[src/rtl/regfile_wb_arb_pkg.sv]
// Shared definitions for the register-file writeback arbiter.
//   DEF_ADDR_W / DEF_DATA_W : default register address / data widths
//   STAT_W                  : width of each per-requester beat counter
//   arb_state_e             : arbiter FSM encoding (IDLE=0, OWNED=1)
//   idx_w()                 : index width for a given requester count
package regfile_wb_arb_pkg;
  localparam int DEF_ADDR_W = 5;
  localparam int DEF_DATA_W = 32;
  localparam int STAT_W     = 16;

  typedef enum logic {
    ST_IDLE  = 1'b0,
    ST_OWNED = 1'b1
  } arb_state_e;

  function automatic int idx_w(input int n);
    return (n > 1) ? $clog2(n) : 1;
  endfunction
endpackage

[src/rtl/regfile_wb_arbiter_rr_arbiter.sv]
// Combinational round-robin picker.
//   valid     : request vector
//   ptr       : highest-priority index this cycle
//   grant     : one-hot grant (all zero when nothing is valid)
//   grant_idx : binary index of the granted requester (0 when none)
module rr_arbiter
  import regfile_wb_arb_pkg::*;
#(
  parameter int NUM_REQ = 3,
  parameter int IDX_W   = idx_w(NUM_REQ)
) (
  input  logic [NUM_REQ-1:0] valid,
  input  logic [IDX_W-1:0]   ptr,
  output logic [NUM_REQ-1:0] grant,
  output logic [IDX_W-1:0]   grant_idx
);
  logic found;
  int   j;

  // Scan cyclically from ptr; the wrap is explicit so NUM_REQ need not be a power of 2.
  always_comb begin
    grant     = '0;
    grant_idx = '0;
    found     = 1'b0;
    j         = 0;
    for (int k = 0; k < NUM_REQ; k++) begin
      j = int'(ptr) + k;
      if (j >= NUM_REQ) j = j - NUM_REQ;
      if (!found && valid[j]) begin
        found     = 1'b1;
        grant[j]  = 1'b1;
        grant_idx = IDX_W'(j);
      end
    end
  end
endmodule

[src/rtl/regfile_wb_arbiter.sv]
// Shares the register_file write port among NUM_REQ writeback sources.
// Round-robin between bursts; a burst (beats until req_last) locks the port to its owner.
// Handshake: a beat of requester i transfers in any cycle where req_valid[i] && req_ready[i];
// req_ready is combinational from state/owner/rr_ptr/req_valid, at most one bit is high,
// and it is forced low while reset is asserted so no beat is taken during reset.
// Ports:
//   clk, reset (sync, active-low)
//   req_valid/req_last [NUM_REQ], req_addr/req_data flat (slice i = [i*W +: W])
//   req_ready [NUM_REQ]                 : accept strobe per requester
//   write_enable/write_at_addr/write_data : registered write port, 1-cycle latency
//   busy                                : high while a burst owns the port
//   stat_beats [NUM_REQ*16]             : per-requester accepted-beat counters,
//                                         present only with RF_WB_ARB_STATS_EN defined
module regfile_wb_arbiter
  import regfile_wb_arb_pkg::*;
#(
  parameter int NUM_REQ     = 3,
  parameter int ADDR_W      = DEF_ADDR_W,
  parameter int DATA_W      = DEF_DATA_W,
  parameter int ZERO_REG_RO = 1
) (
  input  logic                      clk,
  input  logic                      reset,
  input  logic [NUM_REQ-1:0]        req_valid,
  input  logic [NUM_REQ-1:0]        req_last,
  input  logic [NUM_REQ*ADDR_W-1:0] req_addr,
  input  logic [NUM_REQ*DATA_W-1:0] req_data,
  output logic [NUM_REQ-1:0]        req_ready,
  output logic                      write_enable,
  output logic [ADDR_W-1:0]         write_at_addr,
  output logic [DATA_W-1:0]         write_data,
`ifdef RF_WB_ARB_STATS_EN
  output logic [NUM_REQ*STAT_W-1:0] stat_beats,
`endif
  output logic                      busy
);
  localparam int IDX_W = idx_w(NUM_REQ);

  arb_state_e         state;
  logic [IDX_W-1:0]   owner;
  logic [IDX_W-1:0]   rr_ptr;
  logic [NUM_REQ-1:0] rr_grant;
  logic [IDX_W-1:0]   rr_idx;

  logic [IDX_W-1:0]   acc_idx;
  logic               accept;
  logic               acc_last;
  logic [ADDR_W-1:0]  acc_addr;
  logic [DATA_W-1:0]  acc_data;
  logic [IDX_W-1:0]   next_ptr;
  logic               acc_zero;

  rr_arbiter #(.NUM_REQ(NUM_REQ), .IDX_W(IDX_W)) u_rr (
    .valid     (req_valid),
    .ptr       (rr_ptr),
    .grant     (rr_grant),
    .grant_idx (rr_idx)
  );

  always_comb begin
    req_ready = '0;
    acc_idx   = owner;
    if (reset) begin
      if (state == ST_OWNED) begin
        req_ready[owner] = req_valid[owner];
      end else begin
        req_ready = rr_grant;
        acc_idx   = rr_idx;
      end
    end
  end

  assign accept   = |(req_valid & req_ready);
  assign acc_last = req_last[acc_idx];
  assign acc_addr = req_addr[int'(acc_idx)*ADDR_W +: ADDR_W];
  assign acc_data = req_data[int'(acc_idx)*DATA_W +: DATA_W];
  assign next_ptr = (int'(acc_idx) == NUM_REQ - 1) ? '0 : acc_idx + IDX_W'(1);
  // Register 0 is hard-wired: the beat completes its handshake but produces no write.
  assign acc_zero = (ZERO_REG_RO != 0) && (acc_addr == '0);
  assign busy     = (state == ST_OWNED);

  always_ff @(posedge clk) begin
    if (!reset) begin
      state         <= ST_IDLE;
      owner         <= '0;
      rr_ptr        <= '0;
      write_enable  <= 1'b0;
      write_at_addr <= '0;
      write_data    <= '0;
    end else begin
      write_enable <= accept && !acc_zero;
      if (accept) begin
        write_at_addr <= acc_addr;
        write_data    <= acc_data;
        case (state)
          ST_IDLE: begin
            if (acc_last) begin
              rr_ptr <= next_ptr;
            end else begin
              state <= ST_OWNED;
              owner <= acc_idx;
            end
          end
          ST_OWNED: begin
            if (acc_last) begin
              state  <= ST_IDLE;
              rr_ptr <= next_ptr;
            end
          end
          default: state <= ST_IDLE;
        endcase
      end
    end
  end

`ifdef RF_WB_ARB_STATS_EN
  logic [STAT_W-1:0] stat_cnt [NUM_REQ];

  always_ff @(posedge clk) begin
    if (!reset) begin
      for (int i = 0; i < NUM_REQ; i++) stat_cnt[i] <= '0;
    end else if (accept && (stat_cnt[acc_idx] != '1)) begin
      stat_cnt[acc_idx] <= stat_cnt[acc_idx] + STAT_W'(1);
    end
  end

  for (genvar g = 0; g < NUM_REQ; g++) begin : g_stat
    assign stat_beats[g*STAT_W +: STAT_W] = stat_cnt[g];
  end
`endif
endmodule
[config.mk]
export PLATFORM = ihp-sg13g2
export DESIGN_NAME = regfile_wb_arbiter
export DESIGN_NICKNAME = d
export VERILOG_FILES = /design/src/rtl/regfile_wb_arb_pkg.sv /design/src/rtl/regfile_wb_arbiter_rr_arbiter.sv /design/src/rtl/regfile_wb_arbiter.sv
export SDC_FILE = /design/constraint.sdc
export NUM_CORES = 1
export LEC_CHECK = 0
export ABC_AREA = 1
export BUFFER_PORTS_ARGS = -buffer_cell sg13g2_buf_1
export CORE_ASPECT_RATIO = 0.5
export CORE_MARGIN = 18
export CORE_UTILIZATION = 30
export CTS_CLUSTER_DIAMETER = 60
export DETAILED_ROUTE_END_ITERATION = 10
export PLACE_DENSITY = 0.55
export SYNTH_ARGS = -nofsm -noshare
export SYNTH_HDL_FRONTEND = slang
export SYNTH_HIERARCHICAL = 1
export SYNTH_SLANG_ARGS = --single-unit
[constraint.sdc]
create_clock -name clk -period 2.85 [get_ports clk]
set_input_delay 0.57 -clock clk [delete_from_list [all_inputs] [get_ports clk]]
set_output_delay 0.57 -clock clk [all_outputs]
set_load 0.05 [all_outputs]
[ihp-sg13g2_excerpts/config.mk]
# From ihp-sg13g2/config.mk (excerpt)
# A value set with ?= is a default, which the design's own settings replace.
export DONT_USE_CELLS += \
sg13g2_lgcp_1 \
sg13g2_sighold \
sg13g2_slgcp_1 \
sg13g2_dfrbp_2
export MIN_ROUTING_LAYER    ?= Metal2
export MAX_ROUTING_LAYER    ?= Metal5
[ihp-sg13g2_excerpts/tech.lef]
# From ihp-sg13g2/lef/sg13g2_tech.lef (excerpt)
LAYER Metal1
  TYPE ROUTING ;
  DIRECTION HORIZONTAL ;
  PITCH 0.42 ;
  WIDTH 0.16 ;
END Metal1
LAYER Metal2
  TYPE ROUTING ;
  DIRECTION VERTICAL ;
  PITCH 0.48 ;
  WIDTH 0.20 ;
END Metal2
LAYER Metal3
  TYPE ROUTING ;
  DIRECTION HORIZONTAL ;
  PITCH 0.42 ;
  WIDTH 0.20 ;
END Metal3
LAYER Metal4
  TYPE ROUTING ;
  DIRECTION VERTICAL ;
  PITCH 0.48 ;
  WIDTH 0.20 ;
END Metal4
LAYER Metal5
  TYPE ROUTING ;
  DIRECTION HORIZONTAL ;
  PITCH 0.42 ;
  WIDTH 0.20 ;
END Metal5
# From ihp-sg13g2/lef/sg13g2_stdcell.lef (excerpt)
SITE CoreSite
  CLASS CORE ;
  SIZE 0.48 BY 3.78 ;
END CoreSite
[ihp-sg13g2_excerpts/setRC.tcl]
# From ihp-sg13g2/setRC.tcl (excerpt)
# kohm/um and pF/um, for estimates until the routed wires are extracted.
set_layer_rc -layer Metal2 -resistance 2.53519E-03 -capacitance 1.69121E-04
set_layer_rc -layer Metal3 -resistance 1.54329E-03 -capacitance 1.82832E-04
set_layer_rc -layer Metal4 -resistance 6.31424E-04 -capacitance 1.66454E-04
set_layer_rc -layer Metal5 -resistance 6.84051E-04 -capacitance 8.57431E-05
set_wire_rc -signal -resistance 2.07259E-03 -capacitance 1.73072E-04
set_wire_rc -clock -resistance 2.48603E-03 -capacitance 1.44812E-04
[ihp-sg13g2_excerpts/cells.lib]
/* An excerpt, not the whole library; the values are those that the flow read. Cells: for some kinds
   of gate, the type with the most total area after synthesis of run 1. It also covers part of the
   worst setup path after layout of run 1. Delay tables are given for some arcs of that path.
   Further tables are examples, with their first few index points only. Other cells, attributes and
   tables are omitted. */
/* ihp-sg13g2/lib/sg13g2_stdcell_typ_1p20V_25C.lib */
library (sg13g2_stdcell_typ_1p20V_25C) {
  delay_model : table_lookup;
  capacitive_load_unit (1,pf);
  leakage_power_unit : "1pW";
  time_unit : "1ns";
  voltage_unit : "1V";
  input_threshold_pct_fall : 50;
  input_threshold_pct_rise : 50;
  nom_temperature : 25;
  nom_voltage : 1.2;
  output_threshold_pct_fall : 50;
  output_threshold_pct_rise : 50;
  slew_lower_threshold_pct_fall : 20;
  slew_lower_threshold_pct_rise : 20;
  slew_upper_threshold_pct_fall : 80;
  slew_upper_threshold_pct_rise : 80;
  operating_conditions (sg13g2_stdcell_typ_1p20V_25C) {
    process : 1;
    temperature : 25;
    voltage : 1.2;
  }
  power_lut_template (POWER_7x7ds1) {
    variable_1 : input_transition_time;
    variable_2 : total_output_net_capacitance;
  }
  lu_table_template (TIMING_DELAY_7x7ds1) {
    variable_1 : input_net_transition;
    variable_2 : total_output_net_capacitance;
  }
  power_lut_template (passive_POWER_7x1ds1) {
    variable_1 : input_transition_time;
  }
  cell (sg13g2_buf_1) {
    area : 7.2576;
    pin (X) {
      direction : "output";
      function : "A";
      timing () {
        related_pin : "A";
        timing_sense : positive_unate;
        timing_type : combinational;
        cell_rise (TIMING_DELAY_7x7ds1) {
          index_1 ("0.0186, 0.0966, 0.174, 0.3294, 0.6408, 1.263, 2.5074");
          index_2 ("0.001, 0.0234, 0.039, 0.0648, 0.108, 0.18, 0.3");
          values ( \
            "0.0497009, 0.115315, 0.158891, 0.230819, 0.350969, 0.551218, 0.884669", \
            "0.0829743, 0.149228, 0.192875, 0.26469, 0.385024, 0.585176, 0.91895", \
            "0.103788, 0.170779, 0.214343, 0.286279, 0.406452, 0.606907, 0.940268", \
            "0.132908, 0.202704, 0.246186, 0.317797, 0.437829, 0.63809, 0.971759", \
            "0.172056, 0.249008, 0.292117, 0.363637, 0.483223, 0.683356, 1.01661", \
            "0.224761, 0.315172, 0.358203, 0.429152, 0.5489, 0.747993, 1.08054", \
            "0.295565, 0.406667, 0.45348, 0.525325, 0.64542, 0.845755, 1.1786" \
          );
        }
      }
    }
    pin (A) {
      direction : "input";
      capacitance : 0.00226339;
    }
  }
  cell (sg13g2_dfrbpq_1) {
    area : 48.9888;
    cell_leakage_power : 510.516;
    pin (Q) {
      direction : "output";
      function : "IQ";
    }
    pin (CLK) {
      direction : "input";
      capacitance : 0.00276968;
      internal_power () {
        rise_power (passive_POWER_7x1ds1) {
          index_1 ("0.0186, 0.0966, 0.174");
          values ( \
            "0.0110468, 0.0106605, 0.0106869" \
          );
        }
      }
    }
    pin (D) {
      direction : "input";
      capacitance : 0.00141962;
    }
    pin (RESET_B) {
      direction : "input";
      capacitance : 0.00508666;
    }
    ff (IQ,IQN) {
      clear : "RESET_B'";
      clocked_on : "CLK";
      next_state : "D";
    }
  }
  cell (sg13g2_nand2_1) {
    area : 7.2576;
    cell_leakage_power : 81.2456;
    pin (Y) {
      direction : "output";
      function : "!(A*B)";
      internal_power () {
        related_pin : "B";
        rise_power (POWER_7x7ds1) {
          index_1 ("0.0186, 0.0966, 0.174");
          index_2 ("0.001, 0.0234, 0.039");
          values ( \
            "0.00191815, 0.00206323, 0.00203896", \
            "0.00176814, 0.00192937, 0.00193448", \
            "0.00188254, 0.00186873, 0.00190522" \
          );
        }
      }
    }
    pin (A) {
      direction : "input";
      capacitance : 0.00288593;
    }
    pin (B) {
      direction : "input";
      capacitance : 0.00297812;
    }
  }
  cell (sg13g2_nor2b_1) {
    area : 9.072;
    cell_leakage_power : 130.258;
    pin (Y) {
      direction : "output";
      function : "!(A+!B_N)";
    }
    pin (A) {
      direction : "input";
      capacitance : 0.00292348;
    }
    pin (B_N) {
      direction : "input";
      capacitance : 0.00226593;
    }
  }
  cell (sg13g2_nor3_1) {
    area : 9.072;
    pin (Y) {
      direction : "output";
      function : "!(A+B+C)";
      timing () {
        related_pin : "B";
        timing_sense : negative_unate;
        timing_type : combinational;
        cell_rise (TIMING_DELAY_7x7ds1) {
          index_1 ("0.0186, 0.0966, 0.174, 0.3294, 0.6408, 1.263, 2.5074");
          index_2 ("0.001, 0.0234, 0.039, 0.0648, 0.108, 0.18, 0.3");
          values ( \
            "0.0713288, 0.270165, 0.406929, 0.632144, 1.00944, 1.63824, 2.68612", \
            "0.0964829, 0.298894, 0.436026, 0.66196, 1.03993, 1.66866, 2.71678", \
            "0.112423, 0.325133, 0.462346, 0.688677, 1.06671, 1.69619, 2.74478", \
            "0.133441, 0.375226, 0.51581, 0.743072, 1.12124, 1.75103, 2.80035", \
            "0.161297, 0.45986, 0.614888, 0.851935, 1.23404, 1.86441, 2.91316", \
            "0.203621, 0.587076, 0.772111, 1.03961, 1.44614, 2.08793, 3.13766", \
            "0.268895, 0.768212, 1.00489, 1.33168, 1.80298, 2.50073, 3.58586" \
          );
        }
      }
    }
    pin (A) {
      direction : "input";
      capacitance : 0.00301098;
    }
    pin (B) {
      direction : "input";
      capacitance : 0.00302226;
    }
    pin (C) {
      direction : "input";
      capacitance : 0.00289876;
    }
  }
  cell (sg13g2_o21ai_1) {
    area : 9.072;
    cell_leakage_power : 126.64;
    pin (Y) {
      direction : "output";
      function : "!((A1+A2)*B1)";
      timing () {
        related_pin : "A1";
        timing_sense : negative_unate;
        timing_type : combinational;
        cell_rise (TIMING_DELAY_7x7ds1) {
          index_1 ("0.0186, 0.0966, 0.174, 0.3294, 0.6408, 1.263, 2.5074");
          index_2 ("0.001, 0.0234, 0.039, 0.0648, 0.108, 0.18, 0.3");
          values ( \
            "0.0668415, 0.223627, 0.330984, 0.508018, 0.804765, 1.29807, 2.12143", \
            "0.0953483, 0.256032, 0.363672, 0.540956, 0.837477, 1.33134, 2.15476", \
            "0.113884, 0.283765, 0.391799, 0.569293, 0.86581, 1.36012, 2.18272", \
            "0.14018, 0.334521, 0.447091, 0.626565, 0.923634, 1.41808, 2.24234", \
            "0.177062, 0.419033, 0.545726, 0.737104, 1.04045, 1.5361, 2.35958", \
            "0.230108, 0.545586, 0.69841, 0.92049, 1.25197, 1.76604, 2.59242", \
            "0.311662, 0.729801, 0.929623, 1.20332, 1.59581, 2.17108, 3.04503" \
          );
        }
      }
    }
    pin (A1) {
      direction : "input";
      capacitance : 0.00337155;
    }
    pin (A2) {
      direction : "input";
      capacitance : 0.0033406;
    }
    pin (B1) {
      direction : "input";
      capacitance : 0.00320963;
    }
  }
}
# --- Use of the excerpt's cells after synthesis of run 1 ---
synth_cell_usage:
  columns: ["cell_type", "n", "area_um2"]
  rows:
  - ["dfrbpq_1", 43, 2106.5]
  - ["nand2_1", 64, 464.5]
  - ["nor2b_1", 43, 390.1]
  - ["o21ai_1", 31, 281.2]
  - ["nor3_1", 16, 145.2]
  - ["buf_1", 7, 50.8]
  - ["types not in the excerpt (18)", 163, 1624.9]
  - ["all cells", 367, 5063.2]

# --- Cell delays on the worst setup path of the routed design of run 1 ---
# Loads are pin plus wire capacitance. Wire resistance can move a delay away from a plain table lookup.
layout_path_start:
  kind: "input to register"
  input_arrival_ns: 0.5700
layout_path_arcs:
  columns: ["cell_type", "arc", "edge_in_out", "input_wire_delay_ns", "in_slew_ns", "fanout", "load_cap_pF", "cell_delay_ns"]
  rows:
  - ["buf_1", "A to X", "fall to fall", 0.0000, 0.0001, 5, 0.0220, 0.0960]
  - ["nor2b_1", "B_N to Y", "fall to fall", 0.0001, 0.0757, 1, 0.0041, 0.0910]
  - ["nor3_1", "B to Y", "fall to rise", 0.0000, 0.0280, 1, 0.0039, 0.1000]
  - ["nor2_1", "A to Y", "rise to fall", 0.0000, 0.0885, 3, 0.0132, 0.0866]
  - ["nand3_1", "A to Y", "fall to rise", 0.0002, 0.0621, 1, 0.0037, 0.0480]
  - ["nand2b_1", "B to Y", "rise to fall", 0.0000, 0.0497, 2, 0.0114, 0.0933]
  - ["o21ai_1", "A1 to Y", "fall to rise", 0.0002, 0.0791, 4, 0.0186, 0.2146]
  - ["inv_1", "A to Y", "rise to fall", 0.0002, 0.2129, 1, 0.0036, 0.0666]
  - ["nor2_1", "B to Y", "fall to rise", 0.0000, 0.0481, 8, 0.0435, 0.2967]
  - ["buf_1", "A to X", "rise to rise", 0.0012, 0.3667, 8, 0.0458, 0.2699]
  - ["buf_1", "A to X", "rise to rise", 0.0012, 0.1923, 8, 0.0334, 0.2022]
  - ["a22oi_1", "B2 to Y", "rise to fall", 0.0005, 0.1423, 1, 0.0038, 0.0835]
  - ["nand3_1", "C to Y", "fall to rise", 0.0000, 0.0713, 1, 0.0032, 0.0592]
  - ["nor2b_1", "B_N to Y", "rise to rise", 0.0000, 0.0454, 1, 0.0027, 0.0934]
layout_capture:
  arrival_ns: 2.3748
  t_required_ns: 2.9000
  setup_slack_ns: 0.5252

==> results of run 1 <==
-- cells in the mapped netlist, types with 11 or more instances --
| library cell | n |
|---|---|
| and2_1 | 11 |
| a221oi_1 | 12 |
| a22oi_1 | 22 |
| nand2_1 | 64 |
| dfrbpq_1 | 43 |
| nor2b_1 | 43 |
| nor2_1 | 25 |
| o21ai_1 | 31 |
| nand3_1 | 37 |
| nor3_1 | 16 |
| inv_1 | 15 |
-- flip-flops by register name, indices dropped and copies added, names as in the netlist --
register       cells
busy               1
rr_ptr             2
write_data        32
write_at_addr      5
owner              2
write_enable       1
-- metrics by stage --
step / hold WS [ns] / instances / utilization, % / power [mW]
global placement: 0.2962 / 583 / 38.89 / 2.552
global route: 0.3335 / 597 / 40.33 / 3.143
detailed placement: 0.3037 / 583 / 38.89 / 2.554
CTS: 0.3131 / 597 / 40.33 / 2.966
finish: 0.3095 / 597 / 40.33 / 2.925
floorplan: 0.3317 / 409 / - / 2.277
-- cells by family after synthesis --
group	Yosys count	synth area share, %
AO/OA/AOI/OAI	69	14.43
AND/OR/NAND/NOR	206	34.12
flip-flops	43	41.60
XOR/XNOR	1	0.2867
other	1	0.1433
buffers and inverters	47	9.425
-- cell type report --
cell class                      instances  area, sq um
Clock inverter                          5        27.22
Multi-Input combinational cell        276         2473
Tie cell                               43        312.1
Inverter                               21        125.2
Fill cell                            1143         9927
Sequential cell                        43         2107
Clock buffer                            9        212.3
Timing Repair Buffer                  200         1452
-- critical path: cells and delay by family --
family,cells,cell delay (ns)
AND/OR/NAND/NOR,8,0.87
AO/OA/AOI/OAI,2,0.29
buffers and inverters,4,0.64
-- final timing paths --
| check | slack, ns | cells after the start | end | from |
|---|---|---|---|---|
| max | 0.53 | 14 | write_data[5]$_SDFFE_PN0P_ | req_valid[0] |
| min | 0.31 | 2 | write_data[31]$_SDFFE_PN0P_ | write_data[31]$_SDFFE_PN0P_ |
| max reg2reg | 0.65 | 15 | write_data[5]$_SDFFE_PN0P_ | rr_ptr[1]$_SDFFE_PN0P_ |
| min reg2reg | 0.31 | 2 | write_data[31]$_SDFFE_PN0P_ | write_data[31]$_SDFFE_PN0P_ |
-- layer usage --
layer,part of all wire [%],up-vias,track usage [%]
Metal1,-,1689,-
Metal3,38,31,9.410
Metal5,0.082,-,0
Metal2,61,1253,17.23
Metal4,0.99,2,0.09836
-- layout by cell type, fill, tap and decap left out --
cell type,instances
nand3_1,37
dfrbpq_1,43
o21ai_1,31
nor3_1,16
nand2_2,5
nor2_1,25
tiehi,43
xnor2_1,1
a21oi_1,4
nor2b_1,43
a22oi_1,22
nand4_1,1
and2_1,11
nand2b_1,1
buf_1,200
inv_2,6
nor2b_2,2
a221oi_1,12
inv_1,20
nor2_2,1
nand2_1,64
buf_8,9
-- power groups by stage --
stage	registers, mW	logic, mW	clock network, mW
finish	1.17	1.35	0.399
global route	1.19	1.51	0.444
CTS	1.18	1.37	0.416
detailed placement	1.19	1.37	0
global placement	1.18	1.37	0
floorplan	1.48	0.792	0
==> impl_metrics.ini, run 1 <==
[timing]
tns_ns = 0
max_freq_ghz = 0.4301
finalCritPeriodShare_pct = 81.57
period_minus_slack_ns = 2.325
drv_fanout = 0
rsz0062_at_grt = false
drv_slew = 0
slew_headroom_pct = 85.37
finClkSkew_ns = 0.001210
finalHoldViolCount = 0
fin_ws_ns = 0.5251
setup_viol = 0
worst_pin_slew_ns = 0.3667

[floorplanning]
initial_core_util_pct = 30.44
die-width_microns = 219.7
std_cell_rows = 24
io_pins = 161
die-area_sq_mm = 0.02810
coreArea_sq_mm = 0.01663
die_h_microns = 127.9
taps = 0

[clock_tree]
cts_sinks = 43
cts_tree = built
cts_hold_buf = 0
cts_inserted_buffers = 9
cts.htree.levels = 3
clk_latency_ns = 0.17
ctsResizeCount = 0
cts_post_setup_buffers_inserted = 0
path_clk_slew_ns = 0.03
root_buffer = buf_8
clock_path_buffers = 2

[yosys]
synth.cell_area_sq_mm = 0.005064
synth_seq_cells = 43
yosys_warnings = 4
synth.area.top_cells = dfrbpq_1 42%, nand2_1 9.2%, nor2b_1 7.7%
synth_ff_type = dfrbpq_1
yosysTopAreaCell = dfrbpq_1
syn_inst = 367
ys_types = 24
ys_seq_area_share_pct = 41.60
synth.top_cell.area_share_pct = 41.60
synth.avg_cell_area_sq_um = 13.80

[drt]
wl_metal3_microns = 5051
wl_metal2_microns = 8242
vias_per_cell = 4.983
vias = 2975
first_iter_violations = 123
firstDrtPassIters = 4
ant_nets = 0
drc = 0
wl_microns = 13440
wl_metal4_microns = 133
wire_per_inst_microns = 22.51

[critical_path]
start_kind = primary input
crit_chain = buf_1 > nor2b_1 > nor3_1 > nor2_1 > nand3_1 > nand2b_1 > o21ai_1 > inv_1 > nor2_1 > buf_1 > buf_1 > a22oi_1 > nand3_1 > nor2b_1
slowest_stage = nor2_1
cp-end-kind = register
arrival_ns = 2.37
crit_required_ns = 2.90
crit_top_cell = buf_1
crit_type = primary input to register
slowest_delay_ns = 0.30
cp_max_fo = 8

[layout]
area_delta_synth_final_pct = 32.46
design_area_sq_mm = 0.006708
num_antenna_cells = 0
drive_gt1_share_pct = 3.853
fin_nets = 713

[power]
clock_power_share_pct = 13.6
ir_drop_mv = 6.041
internal-power_mw = 1.776
p_comb_share_pct = 46.2
swShare_pct = 39.26
p_seq_share_pct = 40.1
p_leak_nw = 632.7
power_density_mw_per_mm2 = 436.0
switchingPower_mw = 1.148

[place]
post_dp_cell_area_sq_mm = 0.006468
dp_hpwl_microns = 11710
dp_slack_ns = 0.3715
port_buffers = 160
place.gp.congestion = 0.5586

[grt]
grt_pass1_vias = 3212
grt_usage_pct = 6.419
grt_overflow = 0
grt_max_degree = 9
grt_pass1_wl_microns = 20530
grt_antenna_before_repair = 0

[run]
max_cap_violations = 0

[min_path]
hold_class = register to register

[run_status]
status = finished, final reports clean
No activity file was read; power rests on OpenSTA's default activity.
==> inputs of run 2 (changes only) <==
==> constraint.sdc (replaced) <==
create_clock -name clk -period 2.35 [get_ports clk]
set_input_delay 0.47 -clock clk [delete_from_list [all_inputs] [get_ports clk]]
set_output_delay 0.47 -clock clk [all_outputs]
set_load 0.05 [all_outputs]
==> run 2 against run 1 <==
Effect of this change: sequential share of layout area down 0.18 points; die area unchanged; register-to-register slack worse by 0.30 ns; via count up 1.1%; sequential power up 22%; final area up 0.57%; clock power up 21%.
==> impl_metrics.ini, run 2 (synthesized netlist as in run 1, its figures left out) <==
[critical_path]
cp_max_fo = 8
arrival_ns = 2.07
reg2reg_depth = 14
cp_top_family = simple AND/OR/NAND/NOR gates
path_buf_inv = 3
crit_required_ns = 2.40
start_kind = primary input
r2r-end = write_data[8]$_SDFFE_PN0P_
slowest_stage = nor2_1
rrSetupSlack_ns = 0.35
crit_start = req_valid[0]
crit_chain = buf_1 > nor2b_1 > nor3_1 > nor2_1 > nand3_1 > nand2_1 > o21ai_1 > nor2_1 > buf_2 > buf_1 > a22oi_1 > nand3_1 > nor2b_1
slowest_delay_ns = 0.25
reg2reg_from = rr_ptr[0]$_SDFFE_PN0P_
crit_type = primary input to register
cp-end-kind = register

[grt]
grt_overflow = 0
grt_pass1_wl_microns = 20170
grt_usage_pct = 6.376
grt_antenna_before_repair = 0
grt_max_degree = 9
grt_pass1_vias = 3098

[floorplanning]
io_pins = 161
coreArea_sq_mm = 0.01663
std_cell_rows = 24
die_h_microns = 127.9
taps = 0
die-area_sq_mm = 0.02810
die-width_microns = 219.7
initial_core_util_pct = 30.44

[min_path]
hold_start = write_data[0]$_SDFFE_PN0P_
hold_end = write_data[0]$_SDFFE_PN0P_
hold_depth = 2
hold_class = register to register

[clock_tree]
clock_path_buffers = 2
cts_hold_buf = 0
cts_tree = built
cts_sinks = 43
path_clk_slew_ns = 0.03
root_buffer = buf_8
cts_post_setup_buffers_inserted = 0
cts.htree.levels = 3
cts_inserted_buffers = 9
clk_latency_ns = 0.18
ctsResizeCount = 0

[drt]
vias = 3008
wire_per_inst_microns = 22.90
firstDrtPassIters = 4
ant_nets = 0
first_iter_violations = 120
wl_microns = 13650
drc = 0
vias_per_cell = 5.047

[place]
place.gp.congestion = 0.5580
dp_hpwl_microns = 11640
port_buffers = 160
post_dp_cell_area_sq_mm = 0.006506

[layout]
layout_common_cells = 190 x buf_1, 64 x nand2_1, 43 x nor2b_1, 43 x dfrbpq_1, 43 x tiehi
area_delta_synth_final_pct = 33.21
drive_gt1_share_pct = 5.369
largest_register = write_data
fin_nets = 712
largest_reg_flops = 32
reg_top3 = write_data (32), write_at_addr (5)
final_common_cell = buf_1
fill_cells = 1146
design_area_sq_mm = 0.006746
num_antenna_cells = 0

[timing]
max_freq_ghz = 0.4962
rsz0062_at_grt = false
period_minus_slack_ns = 2.015
drv_slew = 0
slew_headroom_pct = 89.47
drv_fanout = 0
finClkSkew_ns = 0.002129
finalHoldViolCount = 0
finalCritPeriodShare_pct = 85.75
tns_ns = 0
setup_viol = 0
worst_pin_slew_ns = 0.2640

[run_status]
status = finished, final reports clean

[power]
p_leak_nw = 630.5
ir_drop_mv = 9.307
power_density_mw_per_mm2 = 532.5

[run]
max_cap_violations = 0
==> run 2: worst min-delay path: cells and delay by family (launching register included) <==
family / cells / cell delay (ns)
DFF: 1 / 0.17
and+or+nand+nor: 2 / 0.10
==> run 2: worst max path at each step <==
stage / to / slack [ns] / depth (start not counted)
floorplan: write_at_addr[2]$_SDFFE_PN0P_ / 0.54 / 14
global placement: write_data[15]$_SDFFE_PN0P_ / 0.17 / 13
detailed placement: write_data[5]$_SDFFE_PN0P_ / 0.14 / 13
CTS: write_data[5]$_SDFFE_PN0P_ / 0.32 / 14
global route: write_data[11]$_SDFFE_PN0P_ / 0.08 / 14
finish: write_data[8]$_SDFFE_PN0P_ / 0.33 / 13
==> run 2: cell type report <==
cell class | count | area (sq um) | share of cell area [%]
Clock inverter | 5 | 27.22 | 0.4034
Inverter | 21 | 125.2 | 1.856
Clock buffer | 9 | 212.3 | 3.147
Tie cell | 43 | 312.1 | 4.626
Multi-Input combinational cell | 276 | 2473 | 36.66
Sequential cell | 43 | 2107 | 31.23
Timing Repair Buffer | 199 | 1490 | 22.08
==> run 2: where the power goes <==
group	internal, mW	total, mW	switching [mW]
clock	0.288	0.482	0.194
combinational	0.559	1.68	1.12
sequential	1.34	1.43	0.0852
==> run 2: per-stage QoR <==
step	setup slack, ns	hold WS (ns)	power (mW)	util (%)	std cells
2_1_floorplan	0.5438	0.3317	2.761	-	409
3_3_place_gp	0.1692	0.2997	3.141	39.11	582
3_5_place_dp	0.1418	0.3021	3.145	39.11	582
4_1_cts	0.3199	0.3107	3.643	40.55	596
5_1_grt	0.07748	0.3212	3.843	40.55	596
6_report	0.3348	0.3086	3.592	40.55	596
==> run 2: metal layers <==
metal | GRT usage [%] | vias up | wire length [microns]
Metal1 | - | 1682 | -
Metal2 | 17.16 | 1281 | 8329
Metal3 | 9.386 | 45 | 5047
Metal4 | 0 | 0 | 272
Metal5 | 0 | - | 0
